===== src/rtl/cpu_debug_unit_pkg.sv =====
// cpu_debug_unit_pkg: shared FSM states, display selects and control-word width
package cpu_debug_unit_pkg;
  localparam int CTRL_W = 10;
  typedef enum logic [1:0] {HALT, RUN, STEP, WAIT} state_t;
  localparam logic [2:0] SEL_DBG   = 3'd0;
  localparam logic [2:0] SEL_NPC   = 3'd1;
  localparam logic [2:0] SEL_PC    = 3'd2;
  localparam logic [2:0] SEL_INSTR = 3'd3;
  localparam logic [2:0] SEL_RS    = 3'd4;
  localparam logic [2:0] SEL_RT    = 3'd5;
  localparam logic [2:0] SEL_ALU   = 3'd6;
  localparam logic [2:0] SEL_MRD   = 3'd7;
endpackage


===== src/rtl/cpu_debug_unit_if.sv =====
// cpu_debug_unit_if: CPU-side bus between the debug unit (master) and the CPU datapath (slave)
interface cpu_debug_unit_if #(parameter int WIDTH = 32, parameter int MADDR_W = 8, parameter int RADDR_W = 5);
  import cpu_debug_unit_pkg::*;
  logic               cpu_en;
  logic [WIDTH-1:0]   pc_in;
  logic [WIDTH-1:0]   npc_in;
  logic [WIDTH-1:0]   instr_in;
  logic [CTRL_W-1:0]  ctrl_in;
  logic [WIDTH-1:0]   rs_in;
  logic [WIDTH-1:0]   rt_in;
  logic [WIDTH-1:0]   alu_in;
  logic [WIDTH-1:0]   mrd_in;
  logic [RADDR_W-1:0] dbg_ra;
  logic [WIDTH-1:0]   dbg_rd;
  logic [MADDR_W-1:0] dbg_ma;
  logic [WIDTH-1:0]   dbg_md;
  modport master (
    output cpu_en, dbg_ra, dbg_ma,
    input  pc_in, npc_in, instr_in, ctrl_in, rs_in, rt_in, alu_in, mrd_in, dbg_rd, dbg_md
  );
  modport slave (
    input  cpu_en, dbg_ra, dbg_ma,
    output pc_in, npc_in, instr_in, ctrl_in, rs_in, rt_in, alu_in, mrd_in, dbg_rd, dbg_md
  );
endinterface


===== src/rtl/cpu_debug_unit_btn_sync.sv =====
// cpu_debug_unit_btn_sync: 2-flop synchronizer plus rising-edge one-cycle pulse
module cpu_debug_unit_btn_sync (
  input  logic clk,
  input  logic rst,
  input  logic i_btn,
  output logic o_level,
  output logic o_pulse
);
  logic r_meta, r_sync, r_prev;
  // synchronize the async button and keep one delayed copy for edge detection
  always_ff @(posedge clk or posedge rst)
    if (rst) {r_meta, r_sync, r_prev} <= '0;
    else {r_meta, r_sync, r_prev} <= {i_btn, r_meta, r_sync};
  assign o_level = r_sync;
  assign o_pulse = r_sync & ~r_prev;
endmodule


===== src/rtl/cpu_debug_unit.sv =====
// cpu_debug_unit: CPU clock-enable gating (run/step) and architectural-state readback display
module cpu_debug_unit
  import cpu_debug_unit_pkg::*;
#(
  parameter int WIDTH   = 32,
  parameter int MADDR_W = 8,
  parameter int RADDR_W = 5
) (
  input  logic              clk,
  input  logic              rst,
  input  logic              run,
  input  logic              step,
  input  logic              inc,
  input  logic              dec,
  input  logic              m_rf,
  input  logic [2:0]        sel,
  cpu_debug_unit_if.master  bus,
  output logic [WIDTH-1:0]  disp,
  output logic [15:0]       led
);
  state_t             r_state, w_next;
  logic               r_cpu_en, r_run_meta, r_run_s;
  logic               w_step_s, w_step_p, w_inc_p, w_dec_p;
  logic [1:0]         w_unused_lvl;
  logic [MADDR_W-1:0] r_addr;
  logic [WIDTH-1:0]   w_disp;
  logic [15:0]        w_led;

  cpu_debug_unit_btn_sync u_step (.clk(clk), .rst(rst), .i_btn(step), .o_level(w_step_s),        .o_pulse(w_step_p));
  cpu_debug_unit_btn_sync u_inc  (.clk(clk), .rst(rst), .i_btn(inc),  .o_level(w_unused_lvl[0]), .o_pulse(w_inc_p));
  cpu_debug_unit_btn_sync u_dec  (.clk(clk), .rst(rst), .i_btn(dec),  .o_level(w_unused_lvl[1]), .o_pulse(w_dec_p));

  // run is a level switch, so it only needs the synchronizer, no edge detect
  always_ff @(posedge clk or posedge rst)
    if (rst) {r_run_meta, r_run_s} <= '0;
    else {r_run_meta, r_run_s} <= {run, r_run_meta};

  // next-state logic; run always wins, WAIT holds until the step button is released
  always_comb begin
    w_next = r_state;
    case (r_state)
      HALT:    w_next = r_run_s ? RUN : w_step_p ? STEP : HALT;
      RUN:     w_next = r_run_s ? RUN : HALT;
      STEP:    w_next = WAIT;
      WAIT:    w_next = r_run_s ? RUN : w_step_s ? WAIT : HALT;
      default: w_next = HALT;
    endcase
  end

  // state register with registered cpu_en so the enable is glitch-free
  always_ff @(posedge clk or posedge rst)
    if (rst) begin
      r_state  <= HALT;
      r_cpu_en <= 1'b0;
    end else begin
      r_state  <= w_next;
      r_cpu_en <= (w_next == RUN) || (w_next == STEP);
    end

  // debug address counter; simultaneous inc and dec cancel out, wraps naturally
  always_ff @(posedge clk or posedge rst)
    if (rst) r_addr <= '0;
    else r_addr <= r_addr + MADDR_W'(w_inc_p) - MADDR_W'(w_dec_p);

  // display source select
  always_comb begin
    w_disp = '0;
    case (sel)
      SEL_DBG:   w_disp = m_rf ? bus.dbg_md : bus.dbg_rd;
      SEL_NPC:   w_disp = bus.npc_in;
      SEL_PC:    w_disp = bus.pc_in;
      SEL_INSTR: w_disp = bus.instr_in;
      SEL_RS:    w_disp = bus.rs_in;
      SEL_RT:    w_disp = bus.rt_in;
      SEL_ALU:   w_disp = bus.alu_in;
      SEL_MRD:   w_disp = bus.mrd_in;
      default:   w_disp = '0;
    endcase
  end

  assign w_led = (sel != SEL_DBG) ? {bus.ctrl_in, 6'b0} : {m_rf, 7'b0, 8'(r_addr)};

  // display and led registers, refreshed every cycle
  always_ff @(posedge clk or posedge rst)
    if (rst) begin
      disp <= '0;
      led  <= '0;
    end else begin
      disp <= w_disp;
      led  <= w_led;
    end

  assign bus.cpu_en = r_cpu_en;
  assign bus.dbg_ma = r_addr;
  assign bus.dbg_ra = r_addr[RADDR_W-1:0];
endmodule


===== src/flat_wrapper.sv =====
// flat-port wrapper written by rule: the top's interface ports become plain ports
module cpu_debug_unit_flat import cpu_debug_unit_pkg::*;
#(
  parameter int WIDTH   = 32,
  parameter int MADDR_W = 8,
  parameter int RADDR_W = 5
)
  (clk, rst, run, step, inc, dec, m_rf, sel, disp, led, bus_cpu_en, bus_dbg_ra, bus_dbg_ma, bus_pc_in, bus_npc_in, bus_instr_in, bus_ctrl_in, bus_rs_in, bus_rt_in, bus_alu_in, bus_mrd_in, bus_dbg_rd, bus_dbg_md);
  cpu_debug_unit_if #(.WIDTH(WIDTH), .MADDR_W(MADDR_W), .RADDR_W(RADDR_W)) bus_i ();
  input  logic clk;
  input  logic rst;
  input  logic run;
  input  logic step;
  input  logic inc;
  input  logic dec;
  input  logic m_rf;
  input  logic [2:0] sel;
  output logic [WIDTH-1:0] disp;
  output logic [15:0] led;
  output wire logic [$bits(bus_i.cpu_en)-1:0] bus_cpu_en;
  output wire logic [$bits(bus_i.dbg_ra)-1:0] bus_dbg_ra;
  output wire logic [$bits(bus_i.dbg_ma)-1:0] bus_dbg_ma;
  input wire logic [$bits(bus_i.pc_in)-1:0] bus_pc_in;
  input wire logic [$bits(bus_i.npc_in)-1:0] bus_npc_in;
  input wire logic [$bits(bus_i.instr_in)-1:0] bus_instr_in;
  input wire logic [$bits(bus_i.ctrl_in)-1:0] bus_ctrl_in;
  input wire logic [$bits(bus_i.rs_in)-1:0] bus_rs_in;
  input wire logic [$bits(bus_i.rt_in)-1:0] bus_rt_in;
  input wire logic [$bits(bus_i.alu_in)-1:0] bus_alu_in;
  input wire logic [$bits(bus_i.mrd_in)-1:0] bus_mrd_in;
  input wire logic [$bits(bus_i.dbg_rd)-1:0] bus_dbg_rd;
  input wire logic [$bits(bus_i.dbg_md)-1:0] bus_dbg_md;
  assign bus_cpu_en = bus_i.cpu_en;
  assign bus_dbg_ra = bus_i.dbg_ra;
  assign bus_dbg_ma = bus_i.dbg_ma;
  assign bus_i.pc_in = bus_pc_in;
  assign bus_i.npc_in = bus_npc_in;
  assign bus_i.instr_in = bus_instr_in;
  assign bus_i.ctrl_in = bus_ctrl_in;
  assign bus_i.rs_in = bus_rs_in;
  assign bus_i.rt_in = bus_rt_in;
  assign bus_i.alu_in = bus_alu_in;
  assign bus_i.mrd_in = bus_mrd_in;
  assign bus_i.dbg_rd = bus_dbg_rd;
  assign bus_i.dbg_md = bus_dbg_md;
  cpu_debug_unit #(.WIDTH(WIDTH), .MADDR_W(MADDR_W), .RADDR_W(RADDR_W)) u_core (.clk(clk), .rst(rst), .run(run), .step(step), .inc(inc), .dec(dec), .m_rf(m_rf), .sel(sel), .bus(bus_i), .disp(disp), .led(led));
endmodule

===== config.mk =====
export PLATFORM = ihp-sg13g2
export DESIGN_NAME = cpu_debug_unit_flat
export DESIGN_NICKNAME = d
export VERILOG_FILES = /design/src/rtl/cpu_debug_unit_pkg.sv /design/src/rtl/cpu_debug_unit_if.sv /design/src/rtl/cpu_debug_unit_btn_sync.sv /design/src/rtl/cpu_debug_unit.sv /design/src/flat_wrapper.sv
export SDC_FILE = /design/constraint.sdc
export NUM_CORES = 1
export LEC_CHECK = 0
export BUFFER_PORTS_ARGS = -buffer_cell sg13g2_buf_2
export CAP_MARGIN = 20
export CELL_PAD_IN_SITES_DETAIL_PLACEMENT = 1
export CELL_PAD_IN_SITES_GLOBAL_PLACEMENT = 1
export CORE_MARGIN = 20
export CORE_UTILIZATION = 32
export DETAILED_ROUTE_END_ITERATION = 16
export GPL_TIMING_DRIVEN = 0
export MAX_ROUTING_LAYER = Metal4
export PLACE_DENSITY = 0.93
export REMOVE_ABC_BUFFERS = 1
export SLEW_MARGIN = 15
export SYNTH_ARGS = -nofsm -noshare
export SYNTH_HDL_FRONTEND = slang
export SYNTH_SLANG_ARGS = --single-unit

===== constraint.sdc =====
create_clock -name clk -period 2.21 [get_ports clk]
set_input_delay 0.442 -clock clk [delete_from_list [all_inputs] [get_ports clk]]
set_output_delay 0.442 -clock clk [all_outputs]
set_load 0.01 [all_outputs]

[Word level (Yosys, flattened, before mapping)]
Index checks and enable logic that the tools add are counted.
Storage, ports and cells
  register bits after elaboration: 70
  input bits: 308
  output and inout port bits: 62
Operators by class
  add/subtract/negate cells: 2
  equal/unequal tests: 12
  mux-type cells: 9
  bitwise operators: 6
  reductions and logical operators: 4
Operators with widths (number)
  $pmux W32 S8: 1
  $mux W32: 1
  $mux W16: 1
  $eq A3 B3 Y1 const B: 4
  $add A8 B1 Y8: 1
  $mux W2: 4
  $pmux W2 S4: 1
  $sub A8 B1 Y8: 1
  $eq A2 B2 Y1 const B: 3
  $eq A3 B2 Y1 const B: 2
  $eq A2 B1 Y1 const B: 2
  $and A1 B1 Y1: 3
  $eq A3 B1 Y1 const B: 1
  $logic_not A3 Y1: 1
  $not A1 Y1: 3
  $reduce_bool A3 Y1: 1
  $logic_not A2 Y1: 1
  $logic_or A1 B1 Y1: 1
  $mux W1: 1

[Depth between registers and ports, before layout]
Gate-level depths: netlist of the first run.
  depth after elaboration: 7
  gate-level depth with buffers: 7
  gate-level depth less buffers: 4

[Modules after synthesis]
A second synthesis of the first run with hierarchy kept.
Unflattened totals
  cells, all modules: 460
  area, all modules: 8395.9 um2
By module, submodules not included
  cpu_debug_unit: instances 1, cells each 445, area each 7900.5 um2, seq. area each 2988.3 um2
  cpu_debug_unit_btn_sync: instances 3, cells each 5, area each 165.1 um2, seq. area each 147.0 um2

[Least setup slack after synthesis of the first run]
No wires, ideal clock.
  path kind: in2reg
  start point: in m_rf
  end point: reg u_core.disp[17]
  setup time: 127 ps
  data arrival time: 1113 ps
  required time: 2083 ps
  setup slack: 969 ps
  stages on the path: 6
  buffers on the path: 3
  cells stage by stage: buf_2 buf_4 buf_4 mux2_1 a22oi_1 nand3_1
Between the ends
  longest elaborated chain between the ends: 2
RTL lines
  from (decl): line flat_wrapper.sv:16  | input logic m_rf;
  $mux W32: line cpu_debug_unit.sv:69  | SEL_DBG: w_disp = m_rf ? bus.dbg_md : bus.dbg_rd;
  $pmux W32 S8: line cpu_debug_unit.sv:68  | case (sel)
  named net u_core.w_disp[17]: line cpu_debug_unit.sv:26  | logic [WIDTH-1:0] w_disp;
  to (signal assigned): line cpu_debug_unit.sv:89  | disp <= w_disp;
  to (decl): line cpu_debug_unit.sv:18  | output logic [WIDTH-1:0] disp,
The timed path passes the listed nets, and every way through them passes these cells.

[Worst setup path after layout of the first run]
  start point: in sel[1]
  end point: reg u_core.disp[8]
Between the ends
  longest elaborated chain between the ends: 2
  elaborated cells on any way between the ends: 9
  classes of those cells: eq/ne (7); mux (1); reduce/logical (1)
RTL lines
  from (decl): line flat_wrapper.sv:17  | input logic [2:0] sel;
  $eq A3 B3 Y1, or another cell as far along: line cpu_debug_unit.sv:68
  $pmux W32 S8 *: line cpu_debug_unit.sv:68
  named net u_core.w_disp[8]: line cpu_debug_unit.sv:26
The timed path passes the listed nets; every way through them passes the cells marked *.

==> flow_summary.toml, run 1 <==
[critical_path]
cp-end-kind = "flip-flop"
reg2reg_from = "u_core.bus.dbg_ma[3]"
crit_required_ps = 2380
startpoint = "sel[1]"
path_buf_inv = 6
cp.depth = 9
cp_top_family = "buffers and inverters"
rr_endpoint = "u_core.bus.dbg_ma[7]"
crit_fanout = 8
max_stage_delay_ps = 260
start_kind = "input pin"
cpMaxStageDelayCell = "buf_1"
arrival_ps = 2120
cp_cell_sequence = "buf_2 -> buf_1 -> inv_1 -> buf_1 -> buf_1 -> buf_1 -> nor2_2 -> a221oi_1 -> o21ai_1"
crit_top_cell = "buf_1"
critical_path_class = "in -> reg"
rrSetupSlack_ps = 950
r2r_cells = 5

[finish]
final_core_util_pct = 49.6
final_area_um2 = 12300
instances_no_fill = 863
nets = 1163
area_delta_synth_final_pct = 50.0
nFillCells = 1754
drive_gt1_share_pct = 46.0
diodes = 0

[synth]
ys_types = 31
synth_area_per_cell_um2 = 18.2
synthFlopType = "dfrbpq_1"
seq_area_frac_synth_pct = 41.9
synth.cell_area_um2 = 8190
synthCells = 450
synth_warnings = 1
ys_ff_latch = 70

[run_status]
status = "finished, violations left"
violations = "max-fanout violations"

[power]
total_power_w = 0.00447
power_leakage_nw = 783
p_per_area_nw_per_um2 = 363
ir_drop_mv = 7.30

[timing]
setup-tns-final_ps = 0
max_freq_ghz = 0.513
max_slew_margin_pct = 87.3
setup_viol = 0
fin_crit_ps = 1950
rsz0062_at_grt = "no"
drv_slew = 0
hold_violations = 0
worstMarginPinSlew_ps = 317
finalCritPeriodShare_pct = 88.3
skew_ps = 2.62
drv_fanout = 1

[placement]
dp.cells = 836
hpwl_um = 32400
port_buffers = 369
gp_congestion = 0.844
place_area_um2 = 11500

[global_route]
metal2_usage_pct = 30.1
grt_pass1_vias = 5719
metal3_usage_pct = 19.3
use_metal4_pct = 0.558
antenna_found_initial = 0
grt-ovfl-total = 0
busiest_layer = "Metal2"
grt_pass1_wl_um = 51300
grt_use_total_pct = 16.9
grt_max_degree = 17

[min_path]
hold_depth = 0
hold_class = "reg -> reg"
hold_path_end = "u_core.u_inc.o_level"
min_from = "u_core.u_inc.r_meta"

[clocking]
ctsHoldBuffers = 0
clk_pin_slew_worst_paths_ps = 30
clk_latency_ps = 290
tritoncts = "done"
cts_resized = 0
clockRootBuffer = "buf_8"
cts_buffers = 17
h-tree-depth = 4
clock_path_buffers = 2
clock_sinks = 70
postCtsSetupBuffers = 0

[die]
ios = 370
well_tap_count = 0
initial_core_util_pct = 33.1
die_y_um = 200
die_x_um = 200
core_area_um2 = 24800
die-area_um2 = 40000
num_rows = 41

[routing]
drt_iter0_drc = 459
drt-wirelength-per-cell_um = 43.3
dr.pass1.iters = 5
routed_wl_um = 37400
postRouteAntennaNets = 0
vias_per_cell = 6.29
route.vias.total = 5426
drc = 0

[run]
drv_cap = 0
-- placed cells by master, fill, tap and decap left out --
cell | Yosys | layout
and3_1 | 1 | 1
or3_2 | 1 | 1
nand2b_1 | 15 | 15
a21o_1 | 7 | 7
buf_16 | 0 | 16
nor2b_2 | 5 | 5
buf_2 | 22 | 369
xnor2_1 | 7 | 7
nor2_2 | 3 | 3
nand2_1 | 12 | 12
xor2_1 | 1 | 1
mux4_1 | 8 | 8
o21ai_1 | 19 | 19
buf_8 | 2 | 1
nand3_1 | 5 | 5
nand3b_1 | 8 | 8
nor2_1 | 10 | 10
nor4_2 | 2 | 2
nor4_1 | 1 | 1
inv_1 | 6 | 16
a21oi_1 | 13 | 13
mux2_1 | 68 | 68
nand4_1 | 6 | 6
a22oi_1 | 62 | 62
or2_1 | 9 | 9
nor2b_1 | 14 | 14
nor3_1 | 5 | 5
buf_1 | 11 | 66
and2_1 | 13 | 13
a221oi_1 | 30 | 30
dfrbpq_1 | 70 | 70
-- flip-flops by register name, indices dropped and copies added, names as in the netlist --
register               cells
u_core.disp               32
u_core.led                16
u_core.bus.dbg_ma          8
u_core.r_state             2
u_core.bus.cpu_en          1
u_core.r_run_meta          1
u_core.r_run_s             1
u_core.u_dec.o_level       1
u_core.u_dec.r_meta        1
u_core.u_dec.r_prev        1
u_core.u_inc.o_level       1
u_core.u_inc.r_meta        1
u_core.u_inc.r_prev        1
u_core.u_step.o_level      1
u_core.u_step.r_meta       1
u_core.u_step.r_prev       1
-- kinds of logic after synthesis --
group,synth area share [%]
and+or+nand+nor,12.9
DFF,41.9
AOI/OAI and AO/OA,18.2
muxes,18.8
xor gates and xnor gates,1.42
buffers and inverters,6.87
-- area by class of cell --
class | instances | area (µm²) | area share [%]
Multi-Input combinational cell | 325 | 4200 | 34.2
Clock buffer | 17 | 749 | 6.10
Sequential cell | 70 | 3430 | 27.9
Clock inverter | 10 | 54.4 | 0.443
Timing Repair Buffer | 435 | 3830 | 31.1
Inverter | 6 | 32.7 | 0.266
-- cells in the mapped netlist, types with 8 or more instances --
cell type	count	share of area, %
a21oi_1	13	1.4
a221oi_1	30	5.3
a22oi_1	62	8.2
and2_1	13	1.4
buf_1	11	0.97
buf_2	22	2.4
buf_4	14	2.5
dfrbpq_1	70	42
mux2_1	68	15
mux4_1	8	3.7
nand2_1	12	1.1
nand2b_1	15	1.7
nand3b_1	8	1.2
nor2_1	10	0.89
nor2b_1	14	1.6
o21ai_1	19	2.1
or2_1	9	1.0
-- power breakdown --
part           switching, W  internal (W)
Sequential        0.0000901       0.00191
Clock              0.000477       0.00110
Combinational      0.000434      0.000455
Total               0.00100       0.00346
-- worst max-delay path by stage --
stage / to / slack [ps]
final: u_core.disp[8] / 260
after CTS: u_core.disp[8] / 290
after global routing: u_core.disp[8] / 150
after floorplan: u_core.led[15] / 180
after detailed placement: u_core.disp[8] / -20
after global placement: u_core.disp[9] / -1710
-- worst reg2reg max path: cells and delay by family, from the launching register on --
family / cells / stage delay [ps]
compound gates: 1 / 180
flops: 1 / 190
simple gates: 3 / 550
buf+inv: 1 / 190
-- metrics by stage --
step | hold WS [ps] | setup WS [ps]
2_1_floorplan | 184 | 184
3_3_place_gp | 184 | -1710
3_5_place_dp | 190 | -17.7
4_1_cts | 191 | 286
5_1_grt | 198 | 146
6_report | 195 | 259
-- routing by layer --
metal | part of all wire (%) | vias up | wire, µm
Metal1 | - | 2592 | -
Metal2 | 51 | 2617 | 19200
Metal3 | 44 | 217 | 16600
Metal4 | 4.4 | 0 | 1640
Metal5 | 0 | - | 0
(Power assumes the default switching activity.)
==> run 2: changes to the inputs <==
- PLACE_DENSITY: 0.93 -> unset
- PLACE_DENSITY_LB_ADDON: unset -> 0.1
==> run 2 against run 1 <==
Compared with the run above: the flow still finishes with violations (max-fanout violations); hold slack got worse by 2.1 ps; critical path depth unchanged; sequential power about the same; core utilization increased by 0.051 points; power decreased by 0.44%; die area unchanged; first-iteration DRC count decreased by 46%; final cell count increased by 0.12%; register-to-register slack improved by 100 ps; clock skew increased by 8.0 ps; clock power about the same; sequential share of layout area about the same; critical path type unchanged; largest cell class unchanged; largest power group unchanged.
==> flow_summary.toml, run 2 (synthesis gave the netlist of run 1 again) <==
[run_status]
status = "finished, violations left"
violations = "max-fanout violations"

[power]
p_int_w = 0.00346
p_sw_share_pct = 22.1
combPwrFrac_pct = 19.6
ir_drop_mv = 6.97
switching_power_w = 0.000981
total_power_w = 0.00445
seqPwrFrac_pct = 45.0
p_per_area_nw_per_um2 = 361
power_leakage_nw = 787
pwr-share-clk_pct = 35.4

[die]
num_rows = 41
well_tap_count = 0
die-area_um2 = 40000
ios = 370
die_x_um = 200
initial_core_util_pct = 33.1
core_area_um2 = 24800
die_y_um = 200

[routing]
routed_wl_um = 37000
drt_iter0_drc = 248
postRouteAntennaNets = 0
drc = 0
drt-wirelength-per-cell_um = 42.8
dr.pass1.iters = 4
vias_per_cell = 6.04
route.vias.total = 5220

[min_path]
hold_class = "reg -> reg"
hold_path_end = "u_core.u_inc.o_level"
min_from = "u_core.u_inc.r_meta"
hold_depth = 0

[finish]
final_core_util_pct = 49.7
drive_gt1_share_pct = 46.3
mostFrequentLayoutCells = "buf_2 (372), dfrbpq_1 (70), mux2_1 (68)"
instances_no_fill = 864
largest-register = "u_core.disp"
area_delta_synth_final_pct = 50.2
nFillCells = 1738
largest_register_ffs = 32
nets = 1164
final_common_cell = "buf_2"
diodes = 0

[clocking]
clock_sinks = 70
cts_resized = 0
cts_buffers = 17
tritoncts = "done"
h-tree-depth = 4
postCtsSetupBuffers = 0
clockRootBuffer = "buf_8"
clock_path_buffers = 2
ctsHoldBuffers = 0
clk_pin_slew_worst_paths_ps = 30
clk_latency_ps = 300

[critical_path]
r2r_cells = 4
reg2reg_from = "u_core.bus.dbg_ma[0]"
rr_endpoint = "u_core.bus.dbg_ma[7]"
cp-end-kind = "flip-flop"
critical_path_class = "in -> reg"
crit_required_ps = 2390
rrSetupSlack_ps = 1050
arrival_ps = 2180
start_kind = "input pin"
crit_fanout = 8

[timing]
fin_crit_ps = 2000
timing.final.ws_setup_ps = 210
max_slew_margin_pct = 87.1
worstMarginPinSlew_ps = 325
drv_fanout = 1
skew_ps = 10.6
drv_slew = 0
hold_violations = 0
rsz0062_at_grt = "no"
setup_viol = 0
max_freq_ghz = 0.500
finalCritPeriodShare_pct = 90.5
setup-tns-final_ps = 0

[placement]
port_buffers = 369
gp_congestion = 0.862
dp.cells = 837
dp_slack_ps = -305
hpwl_um = 31500

[run]
drv_cap = 0

[global_route]
grt_use_total_pct = 16.7
antenna_found_initial = 0
grt_max_degree = 17
grt_pass1_wl_um = 50500
grt_pass1_vias = 5719
grt-ovfl-total = 0
[run 2: cell count changes in the layout (fill, tap and decap cells not counted), sizes merged]
| cell | change |
|---|---|
| buf | +1 |
[run 2: worst max-delay path, cell delays in order]
cell and delay, ps:
buf_2 50, buf_1 160, buf_1 290, nor2b_1 290, buf_1 310, buf_1 300
a22oi_1 160, a21oi_1 100, or2_1 80
[run 2: metrics by stage]
stage                     hold WS, ps  instance area [µm²]
after floorplan                   184                 7660
after global placement            184                11000
after detailed placement          185                11500
after CTS                         190                12300
after global routing              176                12300
final                             193                12300
[run 2: power groups by stage]
stage	clock, W	sequential (W)	combinational [W]
4_1_cts	0.00160	0.00200	0.000878
5_1_grt	0.00165	0.00202	0.000944
2_1_floorplan	0	0.00206	0.000295
3_3_place_gp	0	0.00204	0.000798
6_report	0.00158	0.00200	0.000870
3_5_place_dp	0	0.00201	0.000874
[run 2: layout make-up]
type | count | area (µm²) | area share, %
inverter | 6 | 32.7 | 0.265
clock inverter | 10 | 54.4 | 0.442
timing repair buffer | 436 | 3840 | 31.2
clock buffer | 17 | 749 | 6.09
sequential | 70 | 3430 | 27.9
multi-input combinational | 325 | 4200 | 34.1
[run 2: how the worst max path moves through the flow]
stage | slack (ps) | endpoint | cells after the start | startpoint
global placement | -1890 | u_core.disp[20] | 5 | sel[2]
detailed placement | -310 | u_core.disp[9] | 9 | sel[1]
CTS | 30 | u_core.disp[9] | 9 | sel[1]
finish | 210 | u_core.disp[25] | 9 | sel[2]
floorplan | 180 | u_core.led[15] | 2 | sel[1]
global route | 4 | u_core.disp[25] | 9 | sel[2]
[run 2: routing by layer]
layer	track usage, %	vias up	wire length (µm)	part of all wire (%)
Metal2	29.0	2509	18400	50
Metal5	-	-	0	0
Metal4	0.0894	0	1260	3.4
Metal3	20.1	113	17300	47
Metal1	-	2598	-	-
